### src/rtl/alu_result_writeback.sv
// Writeback stage for the 64-bit ALU: holds one result in Z and returns it to the
// 32-bit bus in one or two handshaked beats, updating HI/LO, flags and a done counter.
module alu_result_writeback #(
   parameter logic [4:0]  OP_MUL = 5'b00010,
   parameter logic [4:0]  OP_DIV = 5'b00011,
   parameter int unsigned CNT_W  = 16
) (
   input  logic             clock,
   input  logic             clear,
   input  logic [63:0]      alu_c,
   input  logic [4:0]       alu_op,
   input  logic             in_valid,
   output logic             in_ready,
   output logic [31:0]      bus_out,
   output logic             bus_valid,
   output logic             bus_hi,
   input  logic             bus_ready,
   output logic [31:0]      hi_q,
   output logic [31:0]      lo_q,
   output logic             zero_flag,
   output logic             neg_flag,
   output logic             busy,
   output logic [CNT_W-1:0] ops_done
);

   typedef enum logic [1:0] {
      IDLE    = 2'd0,
      BEAT_LO = 2'd1,
      BEAT_HI = 2'd2
   } state_e;

   state_e           state_q, state_d;
   logic [63:0]      z_q, z_d;
   logic [4:0]       op_q, op_d;
   logic [31:0]      hi_d, lo_d;
   logic             zero_q, zero_d;
   logic             neg_q, neg_d;
   logic [CNT_W-1:0] cnt_q, cnt_d;
   logic [31:0]      bus_out_q, bus_out_d;
   logic             bus_valid_q, bus_valid_d;
   logic             bus_hi_q, bus_hi_d;
   logic             busy_q, busy_d;

   logic in_wide;
   logic in_mul;
   logic held_wide;

   assign in_mul    = (alu_op == OP_MUL);
   assign in_wide   = in_mul || (alu_op == OP_DIV);
   assign held_wide = (op_q == OP_MUL) || (op_q == OP_DIV);

   assign in_ready  = (state_q == IDLE) && !clear;
   assign bus_out   = bus_out_q;
   assign bus_valid = bus_valid_q;
   assign bus_hi    = bus_hi_q;
   assign zero_flag = zero_q;
   assign neg_flag  = neg_q;
   assign busy      = busy_q;
   assign ops_done  = cnt_q;

   always_comb begin
      state_d = state_q;
      z_d     = z_q;
      op_d    = op_q;
      hi_d    = hi_q;
      lo_d    = lo_q;
      zero_d  = zero_q;
      neg_d   = neg_q;
      cnt_d   = cnt_q;

      case (state_q)
         IDLE: begin
            if (in_valid) begin
               z_d     = alu_c;
               op_d    = alu_op;
               state_d = BEAT_LO;
               if (in_wide) begin
                  hi_d = alu_c[63:32];
                  lo_d = alu_c[31:0];
               end
               // Only a MUL product is judged on all 64 bits; DIV flags follow the quotient
               if (in_mul) begin
                  zero_d = (alu_c == 64'd0);
                  neg_d  = alu_c[63];
               end else begin
                  zero_d = (alu_c[31:0] == 32'd0);
                  neg_d  = alu_c[31];
               end
            end
         end
         BEAT_LO: begin
            if (bus_ready) begin
               if (held_wide) begin
                  state_d = BEAT_HI;
               end else begin
                  state_d = IDLE;
                  cnt_d   = cnt_q + CNT_W'(1);
               end
            end
         end
         BEAT_HI: begin
            if (bus_ready) begin
               state_d = IDLE;
               cnt_d   = cnt_q + CNT_W'(1);
            end
         end
         default: state_d = IDLE;
      endcase
   end

   // Bus outputs are registered, so they are decoded from the next state and next Z
   always_comb begin
      bus_valid_d = (state_d != IDLE);
      bus_hi_d    = (state_d == BEAT_HI);
      busy_d      = (state_d != IDLE);
      bus_out_d   = '0;
      case (state_d)
         BEAT_LO: bus_out_d = z_d[31:0];
         BEAT_HI: bus_out_d = z_d[63:32];
         default: bus_out_d = '0;
      endcase
   end

   always_ff @(posedge clock) begin
      if (clear) begin
         state_q     <= IDLE;
         z_q         <= '0;
         op_q        <= '0;
         hi_q        <= '0;
         lo_q        <= '0;
         zero_q      <= 1'b0;
         neg_q       <= 1'b0;
         cnt_q       <= '0;
         bus_out_q   <= '0;
         bus_valid_q <= 1'b0;
         bus_hi_q    <= 1'b0;
         busy_q      <= 1'b0;
      end else begin
         state_q     <= state_d;
         z_q         <= z_d;
         op_q        <= op_d;
         hi_q        <= hi_d;
         lo_q        <= lo_d;
         zero_q      <= zero_d;
         neg_q       <= neg_d;
         cnt_q       <= cnt_d;
         bus_out_q   <= bus_out_d;
         bus_valid_q <= bus_valid_d;
         bus_hi_q    <= bus_hi_d;
         busy_q      <= busy_d;
      end
   end

endmodule

### config.mk
export PLATFORM = asap7
export DESIGN_NAME = alu_result_writeback
export DESIGN_NICKNAME = d
export VERILOG_FILES = /design/src/rtl/alu_result_writeback.sv
export SDC_FILE = /design/constraint.sdc
export NUM_CORES = 1
export LEC_CHECK = 0
export BUFFER_PORTS_ARGS = -buffer_cell BUFx2_ASAP7_75t_R
export CAP_MARGIN = 20
export CORE_ASPECT_RATIO = 0.5
export CORE_MARGIN = 1
export CORE_UTILIZATION = 50
export CORNER = BC
export DETAILED_ROUTE_END_ITERATION = 8
export HOLD_SLACK_MARGIN = 8.0
export PLACE_DENSITY = 0.75
export SYNTH_ARGS = -nofsm -noshare
export SYNTH_HDL_FRONTEND = slang
export SYNTH_SLANG_ARGS = --single-unit
### constraint.sdc
# times in ps, capacitances in fF
create_clock -name clock -period 280 [get_ports clock]
set_input_delay 14 -clock clock [delete_from_list [all_inputs] [get_ports clock]]
set_output_delay 14 -clock clock [all_outputs]
set_load 0.5 [all_outputs]
---- Word-level counts from Yosys, hierarchy flattened ----
Cells that the tools add are included.
cells by class
  add/sub/neg operators ................... 1
  equality and inequality tests ........... 11
  multiplexer cells ....................... 14
  reductions and logical operators ........ 12
operators with widths
  operator                                        count
  2-to-1 mux 64 bit                               2
  logical NOT 64 bit                              1
  case mux 32 bit (2 select lines)                1
  2-to-1 mux 16 bit                               3
  logical NOT 32 bit                              1
  case mux 16 bit (2 select lines)                1
  == test 5 x 2 -> 1 bit (second input constant)  4
  adder 16 x 1 -> 16 bit (second input constant)  1
  2-to-1 mux 2 bit                                4
  inequality test 2 bit (second input constant)   3
  case mux 2 bit (3 select lines)                 1
  == test 2 x 1 -> 1 bit (second input constant)  2
  == test 2 bit (second input constant)           2
  AND reduction 4 bit                             1
  nonzero test 2 bit                              2
  AND reduction 3 bit                             1
  logical NOT 2 bit                               1
  logical OR 1 bit                                2
  2-to-1 mux 1 bit                                2
  AND reduction 2 bit                             1
  logical AND 1 bit                               1
  logical NOT 1 bit                               1
word-level totals
  bits in registers ....................... 187
  input port bits ......................... 73
  output and inout bits ................... 118

---- Depth between registers and ports, before layout ----
Gate-level depths: netlist of the first run.
  word-level depth ........................ 7
  gate-level depth with buffers ........... 9
  depth with buffers taken out ............ 5

---- Worst setup path after synthesis of the first run ----
OpenSTA, ideal clock, no wires.
  kind .................................... register to register
  start point ............................. register cnt_q[5], in the netlist ops_done[5]
  end point ............................... register cnt_q[12], in the netlist ops_done[12]
  data arrival time ....................... 188.1 ps
  setup slack ............................. 76.5 ps
  cell stages (with the launch flop) ...... 7
  path buffers ............................ 1
  path through ............................ DFFHQNx1 OR3x1 OR3x1 OR5x1 BUFx3 OR4x1 NAND2x1
between the ends
  longest elaborated chain between the ends .. 4
  elaborated cells between the ends (all ways) .. 5
ends and longest elaborated chain
  element                               line     text
  start: declaration                    38       logic [CNT_W-1:0] cnt_q, cnt_d;
  start signal: assignment              146      cnt_q <= cnt_d;
  adder 16 x 1 -> 16 bit (*)            97, 104
  2-to-1 mux 16 bit                     93       if (held_wide) begin
  2-to-1 mux 16 bit                     92       if (bus_ready) begin
  case mux 16 bit (2 select lines) (*)  71       case (state_q)
Mark *: on every way between the ends. The rest lies on a longest branch, timed or not. The select of a mux whose other input is x is not followed.
A chain may end at the register's enable or synchronous reset.

---- Final worst setup path of the first run ----
  start point ............................. register state_q[0]
  end point ............................... register bus_out_q[14], in the netlist bus_out[14]
between the ends
  longest elaborated chain between the ends .. 4
  elaborated cells between the ends (all ways) .. 11
ends and longest elaborated chain
  element                                                         line  text
  start: declaration                                              32    state_e state_q, state_d;
  start signal: assignment                                        139   state_q <= state_d;
  == test 2 bit, or another cell as far along                     71
  case mux 2 bit (3 select lines)                                 71
  == test 2 bit / == test 2 x 1 -> 1 bit (equally long branches)  117   case (state_d)
  case mux 32 bit (2 select lines) (*)                            117
  end signal: assignment                                          147   bus_out_q <= bus_out_d;
  end: declaration                                                39    logic [31:0] bus_out_q, bus_out_d;
Mark *: on every way between the ends. The rest lies on a longest branch, timed or not.

==> results of run 1 <==
## repair_timing
item	in CTS	in global routing
hold endpoints to repair	171	59
endpoints found under the setup margin	0	0
hold buffers	216	79
## final timing paths
check                                 to
setup / recovery  bus_out[14]$_SDFF_PP0_
hold / removal        z_q[20]$_SDFF_PP0_
setup reg to reg  bus_out[14]$_SDFF_PP0_
hold reg to reg       z_q[63]$_SDFF_PP0_
## flip-flops by register name, indices dropped and copies added, names as in the netlist
name       cells
hi_q          32
zero_flag      1
ops_done      16
bus_out       32
lo_q          32
z_q           64
busy           1
op_q           4
state_q        2
neg_flag       1
## power groups by stage
| stage | combinational (mW) | clock, mW | sequential [mW] |
|---|---|---|---|
| floorplan | 0.231 | 0 | 1.13 |
| global route | 0.420 | 1.06 | 1.11 |
| CTS | 0.374 | 1.03 | 1.11 |
| detailed placement | 0.310 | 0 | 1.14 |
| finish | 0.404 | 1.03 | 1.11 |
| global placement | 0.307 | 0 | 1.14 |
## placed cells by master (no fill, tap or decap), drive strengths merged
cell type and n:
AND3 14, OR3 13, AND2 11, NOR2 2
INV 126, BUF 528, AND5 1, OR4 13
OA21 33, OAI21 10, OR5 12, OA211 195
NAND2 136, DFFHQN 185, OR2 8, AO33 1
AO21 4, XNOR2 5
## worst register-to-register path, stage by stage (launching register included)
cell	delay, ps
DFFHQNx1	51
INVx1	18
OR3x4	37
BUFx6f	19
BUFx3	80
NAND2x1	21
OA211x2	21
OA21x2	15
## through the flow
| step | std cells | setup WS, ps | hold WS [ps] | cell area (um^2) |
|---|---|---|---|---|
| global placement | 1046 | 40.0 | 38.3 | 125 |
| floorplan | 831 | 76.5 | 19.3 | 112 |
| CTS | 1294 | 33.3 | -26.0 | 147 |
| finish | 1373 | 9.19 | 10.5 | 153 |
| global route | 1373 | 17.1 | 7.44 | 153 |
| detailed placement | 1046 | 30.6 | 38.4 | 125 |
## cell families after synthesis
| family | synth area share |
|---|---|
| AO/OA/AOI/OAI | 0.248 |
| buffers and inverters | 0.0939 |
| XOR/XNOR | 0.00715 |
| AND/OR/NAND/NOR | 0.170 |
| flip-flops | 0.481 |
## per-layer routing
metal | wire, um | up-vias
M3 | 1470 | 681
M2 | 1010 | 5202
M4 | 283 | 176
M5 | 142 | 0
M7 | 0 | -
M6 | 0 | 0
M1 | - | 3755
## area by class of cell
cell class	count	area, um^2	area share
Tap cell	76	2.22	0.0145
Inverter	122	5.39	0.0352
Multi-Input combinational cell	458	47.8	0.312
Clock inverter	4	0.321	0.00209
Sequential cell	185	53.9	0.352
Clock buffer	28	6.31	0.0412
Timing Repair Buffer	500	37.2	0.243
==> flow_summary.yaml, run 1 <==
pwr:
  peakVddDrop_v: 0.0100
  power_mw: 2.54
  power.density_nw_per_um2: 16600
  power_frac_clock: 0.405
  switching_share: 0.231
  power_switching_mw: 0.587
  p_int_mw: 1.95
  pwr-share-comb: 0.159
  p_seq_frac: 0.436
  p_leak_nw: 99.6
synthesis:
  synth_top_area_share: 0.481
  synth_area_leader_cell: "DFFHQNx1"
  syn_area_per_cell_um2: 0.135
  syn_nets: 904
  ys_seq_elements: 185
  synth_most_common_cell: "OA211x2"
  seq_area_frac_synth: 0.481
  ys.flop_type: "DFFHQNx1"
  yosys_warnings: 1
  synth.cell_area_um2: 112
  yosysUniqueCellTypes: 21
  yosys-top-cells-count: "OA211x2, DFFHQNx1, NAND2x1, INVx1, BUFx2"
  synth_area_leaders: "DFFHQNx1, OA211x2, NAND2x1"
  synthCells: 831
  async_flop_share: 0
drt:
  vias: 9814
  firstDrtPassIters: 4
  viasPerCell: 7.15
  routed_wl_mm: 2.90
  route.detailed.drc: 0
  wire_per_inst_um: 2.11
  antenna_left: 0
  drtIter0Drc: 245
worst_hold_path:
  min_from: "alu_c[20]"
  whs_path_depth: 5
  min_path_type: "in -> reg"
clock_network:
  cts_sinks: 185
  cts.path.max_buffers: 2
  htreeDepth: 4
  clockRootBuffer: "BUFx4"
  clk_latency_ps: 64
  path_clk_slew_ps: 14
  cts_buffers: 17
  post-cts-setup-buffer-count: 0
  ctsResizeCount: 0
  cts_tree: "done"
sta:
  finalClockSkew_ps: 5.16
  final_hold_viol_count: 0
  report.final.slew_viol_count: 0
  tns_ps: 0
  worst_slew_pin_slew_ps: 124
  fmax_mhz: 3690
  period_share: 0.967
  final-setup-viol-count: 0
  min_period_ps: 271
  slew_headroom: 0.614
  rsz0062_at_grt: "no"
global_route:
  grt_max_degree: 68
  busiest_layer: "M2"
  grt-ovfl-total: 0
  use_m2: 0.246
  m4_usage: 0.0340
  grt_pass1_wl_mm: 4.29
  grt_use_m3: 0.228
  grt_usage: 0.113
  grt_pass1_vias: 8757
floorplanning:
  ios: 191
  start_util: 0.518
  die_y_um: 12.6
  dieArea_um2: 292
  die_w_um: 23.2
  num_rows: 38
  coreArea_um2: 217
setup_path:
  ff2ff_path_depth: 7
  end_kind: "flip-flop"
  worstSetupPathType: "reg -> reg"
  cp.required_ps: 334
  crit_chain: "INVx1, OR3x4, BUFx6f, BUFx3, NAND2x1, OA211x2, OA21x2"
  critPathArrivalTime_ps: 325
  critPathBufInv: 3
  worstReg2RegStart: "state_q[0]$_SDFF_PP0_"
  crit_path_start: "state_q[0]$_SDFF_PP0_"
  slowest_stage: "DFFHQNx1"
  critPathLaunchType: "flip-flop"
  path_depth: 7
  cp_max_fo: 48
  r2r_slack_ps: 9
  cpPeakStageDelay_ps: 51
  path_delay_family: "buffers and inverters"
outcome:
  status: "complete, no violations"
cells_and_area:
  diodes: 0
  drive_gt1_frac: 0.608
  postLayoutCoreUtil: 0.707
  num-nets-final: 1357
  fill_cells: 993
  syn_to_final_growth_pct: 36.5
place:
  dp_hpwl_mm: 1.71
  portBuffers: 190
  place_congestion: 0.545
run:
  max_cap_viol_count: 0
Power figures use the tool's default switching activity.
==> inputs of run 2 (changes only) <==
- ABC_AREA: not set -> 1
- PLACE_DENSITY: 0.75 -> 0.78
- clock period: 280 -> 220 ps (I/O delays scaled with it)
==> run 2 against run 1 <==
Highest routed layer unchanged. Sequential cell count stayed put. Combinational power is 50% higher. Register-to-register slack worse by 9.8 ps. Largest cell class unchanged. The flow now finishes with violations (setup timing). Non-clock buffer count is 15 lower.
==> flow_summary.yaml, run 2 <==
synthesis:
  syn_area_per_cell_um2: 0.128
  synth.cell_area_um2: 116
  yosys.area_share.xor_xnor: 0
  async_flop_share: 0
  seq_area_frac_synth: 0.465
  ys.flop_type: "DFFHQNx1"
  synth_fa_ha_area_frac: 0
  synth_area_leader_cell: "DFFHQNx1"
  synth_compound_area_frac: 0.230
  yosysUniqueCellTypes: 24
  ys_seq_elements: 185
  yosys_warnings: 1
  syn_nets: 980
  synth_area_leaders: "DFFHQNx1, NOR2x1, OA21x2"
  synth_most_common_cell: "DFFHQNx1"
  yosys-top-cells-count: "DFFHQNx1, NOR2x1, OA21x2, INVx1, AO21x1"
  synth_comb_area_leader: "compound AO/OA/AOI/OAI gates"
  synth_simple_gate_area_frac: 0.219
  synth_top_area_share: 0.465
  synthCells: 907
sta:
  period_share: 1.00
  setup_ws_ps: -0.559
  report.final.slew_viol_count: 0
  slew_headroom: 0.504
  worst_slew_pin_slew_ps: 159
  final_hold_viol_count: 0
  tns_ps: -0.559
  whs_ps: 9.05
  finalClockSkew_ps: 6.83
  min_period_ps: 221
  fmax_mhz: 4530
  final-setup-viol-count: 1
global_route:
  grt_max_degree: 87
  grt_pass1_vias: 9279
  grt-ovfl-total: 0
  grt_pass1_wl_mm: 4.44
  grt_usage: 0.114
clock_network:
  clk_latency_ps: 61
  path_clk_slew_ps: 10
  cts_sinks: 185
  htreeDepth: 4
  cts.path.max_buffers: 2
  cts_tree: "done"
  clockRootBuffer: "BUFx8"
  cts_buffers: 17
drt:
  routed_wl_mm: 2.90
  wire_per_inst_um: 2.00
  vias: 9628
  drtIter0Drc: 212
  antenna_left: 0
  route.detailed.drc: 0
  firstDrtPassIters: 3
  viasPerCell: 6.66
cells_and_area:
  diodes: 0
  drive_gt1_frac: 0.516
  layout_commonest_cell: "BUFx2"
  top_register: "z_q"
  largest_reg_flops: 64
  num-nets-final: 1428
  syn_to_final_growth_pct: 38.1
  fill_cells: 989
  layout_common_cells: "BUFx2, DFFHQNx1, NOR2x1"
setup_path:
  critPathMostFrequentCell: "OA21x2"
  worstSetupPathType: "reg -> reg"
  r2r_slack_ps: -0.6
  r2r_end: "lo_q[2]$_SDFFE_PP0P_"
  ff2ff_path_depth: 7
  end_kind: "flip-flop"
  critPathArrivalTime_ps: 268
  crit_chain: "AND2x2, NAND2x2, NOR2x2, BUFx6f, OA21x2, OA21x2, BUFx2"
  worstReg2RegStart: "state_q[0]$_SDFF_PP0_"
  critPathLaunchType: "flip-flop"
  slowest_stage: "DFFHQNx1"
  cp.required_ps: 268
  cp_max_fo: 58
  cpPeakStageDelay_ps: 42
pwr:
  power_mw: 3.67
  peakVddDrop_v: 0.0165
  power.density_nw_per_um2: 22900
  p_leak_nw: 102
floorplanning:
  die_w_um: 23.5
  dieArea_um2: 301
  ios: 191
  coreArea_um2: 226
  die_y_um: 12.8
  start_util: 0.512
  num_rows: 39
worst_hold_path:
  min_path_type: "in -> reg"
  min_to: "z_q[53]$_SDFF_PP0_"
  min_from: "alu_c[53]"
  whs_path_depth: 6
place:
  dp_hpwl_mm: 1.67
  place_congestion: 0.554
  portBuffers: 190
run:
  max_cap_viol_count: 0
outcome:
  status: "finished, violations left"
  violations: "setup timing"
==> run 2: cells by family after synthesis <==
kind of cell,after synthesis
compound gates,254
buf+inv,187
flops,185
simple gates,281
==> run 2: metal layers <==
layer	vias to the layer above	GRT usage	routed length, um
M3	611	0.243	1460
M4	216	0.0329	231
M2	5042	0.228	999
M1	3759	-	-
M6	0	0	0
M7	-	0	0
M5	0	0.0548	207
==> run 2: stage by stage <==
stage          instance area, um^2  instances  utilization  worst slack [ps]
2_1_floorplan                  116        907            -              24.0
3_3_place_gp                   132       1145        0.581              20.2
3_5_place_dp                   132       1145        0.581              16.6
4_1_cts                        158       1413        0.696              9.63
5_1_grt                        160       1446        0.707             -3.17
6_report                       160       1446        0.707            -0.559
==> run 2: timing repair <==
action	4_1_cts	5_1_grt
gates resized for setup	0	1
endpoints found under the setup margin	0	32
endpoints found under the hold margin	179	32
hold buffers	236	28
setup buffers	0	5
==> run 2: critical path, delay by kind of cell (launching register included) <==
kind | cells | cell delay (ps)
buffers and inverters | 2 | 34
and+or+nand+nor | 3 | 49
DFF | 1 | 42
AOI/OAI and AO/OA | 2 | 48
==> run 2: area by class of cell <==
type,count,area (um^2),area share
clock buffer,29,8.57,0.0536
inverter,131,5.79,0.0362
sequential,185,53.9,0.337
timing repair buffer,485,37.1,0.232
multi-input combinational,535,52.1,0.325
clock inverter,3,0.262,0.00164
tap,78,2.27,0.0142
==> run 2: how the worst max path moves through the flow <==
stage,end,cells past startpoint,from
finish,lo_q[2]$_SDFFE_PP0P_,7,state_q[0]$_SDFF_PP0_
global route,lo_q[2]$_SDFFE_PP0P_,7,state_q[0]$_SDFF_PP0_
CTS,bus_out[14]$_SDFF_PP0_,9,state_q[0]$_SDFF_PP0_
detailed placement,bus_out[28]$_SDFF_PP0_,9,state_q[1]$_SDFF_PP0_
global placement,bus_out[27]$_SDFF_PP0_,9,state_q[1]$_SDFF_PP0_
floorplan,bus_out[20]$_SDFF_PP0_,8,state_q[1]$_SDFF_PP0_
==> run 2: where the power goes <==
part	leakage [nW]	internal (mW)	switching (mW)	total, mW
Combinational	62.8	0.305	0.300	0.605
Clock	8.80	1.13	0.545	1.67
Sequential	30.2	1.37	0.0225	1.39
Total	102	2.80	0.868	3.67
==> inputs of run 3 (changes only) <==
- ABC_AREA: 1 -> not set
==> run 3 against run 2 <==
The flow now finishes without violations. Via count is 6.4% higher. First-iteration DRC count is 22% higher. Cell count is 0.41% lower. Clock-buffer cell count is 2 lower. Sequential power hardly changed. Power is 8.6% lower. Design area is 0.17% lower. Critical path type unchanged. Critical endpoint is now bus_out[29]$_SDFF_PP0_. Largest cell class unchanged.
==> flow_summary.yaml, run 3 (synthesis gave the netlist of run 1 again) <==
global_route:
  grt-ovfl-total: 0
  grt_usage: 0.116
  grt_pass1_wl_mm: 4.35
  grt_max_degree: 43
  grt_pass1_vias: 8924
drt:
  route.detailed.drc: 0
  wire_per_inst_um: 2.19
  antenna_left: 0
  vias: 10200
  viasPerCell: 7.12
  drtIter0Drc: 259
  routed_wl_mm: 3.15
  firstDrtPassIters: 4
place:
  placed_cell_area_um2: 128
  portBuffers: 190
  post-place-ws_ps: 3.20
  place_congestion: 0.546
  dp_hpwl_mm: 1.78
cells_and_area:
  layout_common_cells: "BUFx2, OA211x2, DFFHQNx1"
  largest_reg_flops: 64
  drive_gt1_frac: 0.628
  top_register: "z_q"
  num-nets-final: 1424
  diodes: 0
  fill_cells: 883
  layout_commonest_cell: "BUFx2"
  syn_to_final_growth_pct: 42.5
  stdcell_area_um2: 160
pwr:
  power.density_nw_per_um2: 21000
  p_leak_nw: 106
  peakVddDrop_v: 0.00872
floorplanning:
  die_y_um: 12.6
  coreArea_um2: 217
  die_w_um: 23.2
  dieArea_um2: 292
  ios: 191
  start_util: 0.518
  num_rows: 38
setup_path:
  crit_chain: "INVx3, OR3x4, BUFx6f, BUFx3, NAND2x1, OA211x2, OA21x2"
  cpPeakStageDelay_ps: 52
  critPathArrivalTime_ps: 274
  cp.required_ps: 277
  critPathLaunchType: "flip-flop"
  end_kind: "flip-flop"
  slowest_stage: "DFFHQNx2"
  worstReg2RegStart: "state_q[1]$_SDFF_PP0_"
  cp_max_fo: 21
  worstSetupPathType: "reg -> reg"
  crit_path_start: "state_q[1]$_SDFF_PP0_"
clock_network:
  clk_latency_ps: 64
  clockRootBuffer: "BUFx4"
  cts_buffers: 17
  path_clk_slew_ps: 15
  cts.path.max_buffers: 2
  cts_sinks: 185
  post-cts-setup-buffer-count: 0
  htreeDepth: 4
  cts_tree: "done"
sta:
  worst_slew_pin_slew_ps: 89.9
  setup_ws_ps: 2.43
  final_hold_viol_count: 0
  final-setup-viol-count: 0
  period_share: 0.989
  tns_ps: 0
  rsz0062_at_grt: "no"
  report.final.slew_viol_count: 0
  fmax_mhz: 4600
  finalClockSkew_ps: 4.12
  slew_headroom: 0.719
  min_period_ps: 218
outcome:
  status: "complete, no violations"
worst_hold_path:
  min_from: "alu_c[35]"
  min_path_type: "in -> reg"
run:
  max_cap_viol_count: 0
-- run 3: changes by cell type in the layout (fill, tap and decap cells not counted), sizes merged, moves of 12 or more --
cell,before,now
OAI22,31,0
OA21,135,33
OR3,1,13
AND2,41,11
OA211,2,195
NOR2,180,2
BUF,514,594
OR5,0,12
AO21,66,4
NAND2,37,136
-- run 3: worst paths after layout --
check                                              end  slack, ps  cells past startpoint
worst max-delay path            bus_out[29]$_SDFF_PP0_          2                      7
worst max register to register  bus_out[29]$_SDFF_PP0_          2                      7
worst min-delay path              hi_q[3]$_SDFFE_PP0P_         12                      5
worst min register to register      z_q[31]$_SDFF_PP0_         44                      2
-- run 3: layout make-up --
type	count	area [um^2]	area share
Clock inverter	5	0.744	0.00465
Inverter	122	5.39	0.0338
Sequential cell	185	54.0	0.338
Tap cell	76	2.22	0.0139
Clock buffer	27	6.58	0.0411
Timing Repair Buffer	567	43.1	0.270
Multi-Input combinational cell	458	47.8	0.299
-- run 3: routing by layer --
metal	routed length, um	vias up	global-route usage
M1	-	3889	-
M2	1020	5353	0.242
M3	1610	795	0.240
M4	331	209	0.0370
M5	187	2	0.0483
M6	0	0	0
M7	0	-	0
-- run 3: repair_timing --
item / in CTS / in global routing
endpoints found under the hold margin: 178 / 87
hold buffers: 221 / 119
resized for setup: 0 / 3
setup endpoints to repair: 0 / 29
-- run 3: worst max-delay path, delay by kind of cell, from the launching register on --
family	cells	cell delay (ps)
DFF	1	52
buffers and inverters	3	57
AOI/OAI and AO/OA	2	38
and+or+nand+nor	2	50
-- run 3: where the power goes --
part	switching (mW)	internal, mW	total, mW
combinational	0.241	0.316	0.557
clock	0.520	0.872	1.39
sequential	0.0343	1.37	1.40
total	0.796	2.56	3.35
-- run 3: per-stage QoR --
stage / cells / util / power, mW / hold WS (ps)
2_1_floorplan: 831 / - / 1.74 / 16.3
3_3_place_gp: 1068 / 0.589 / 1.85 / 34.7
4_1_cts: 1321 / 0.697 / 3.30 / -30.5
5_1_grt: 1440 / 0.738 / 3.42 / 8.99
3_5_place_dp: 1068 / 0.589 / 1.86 / 34.9
6_report: 1440 / 0.738 / 3.35 / 11.9
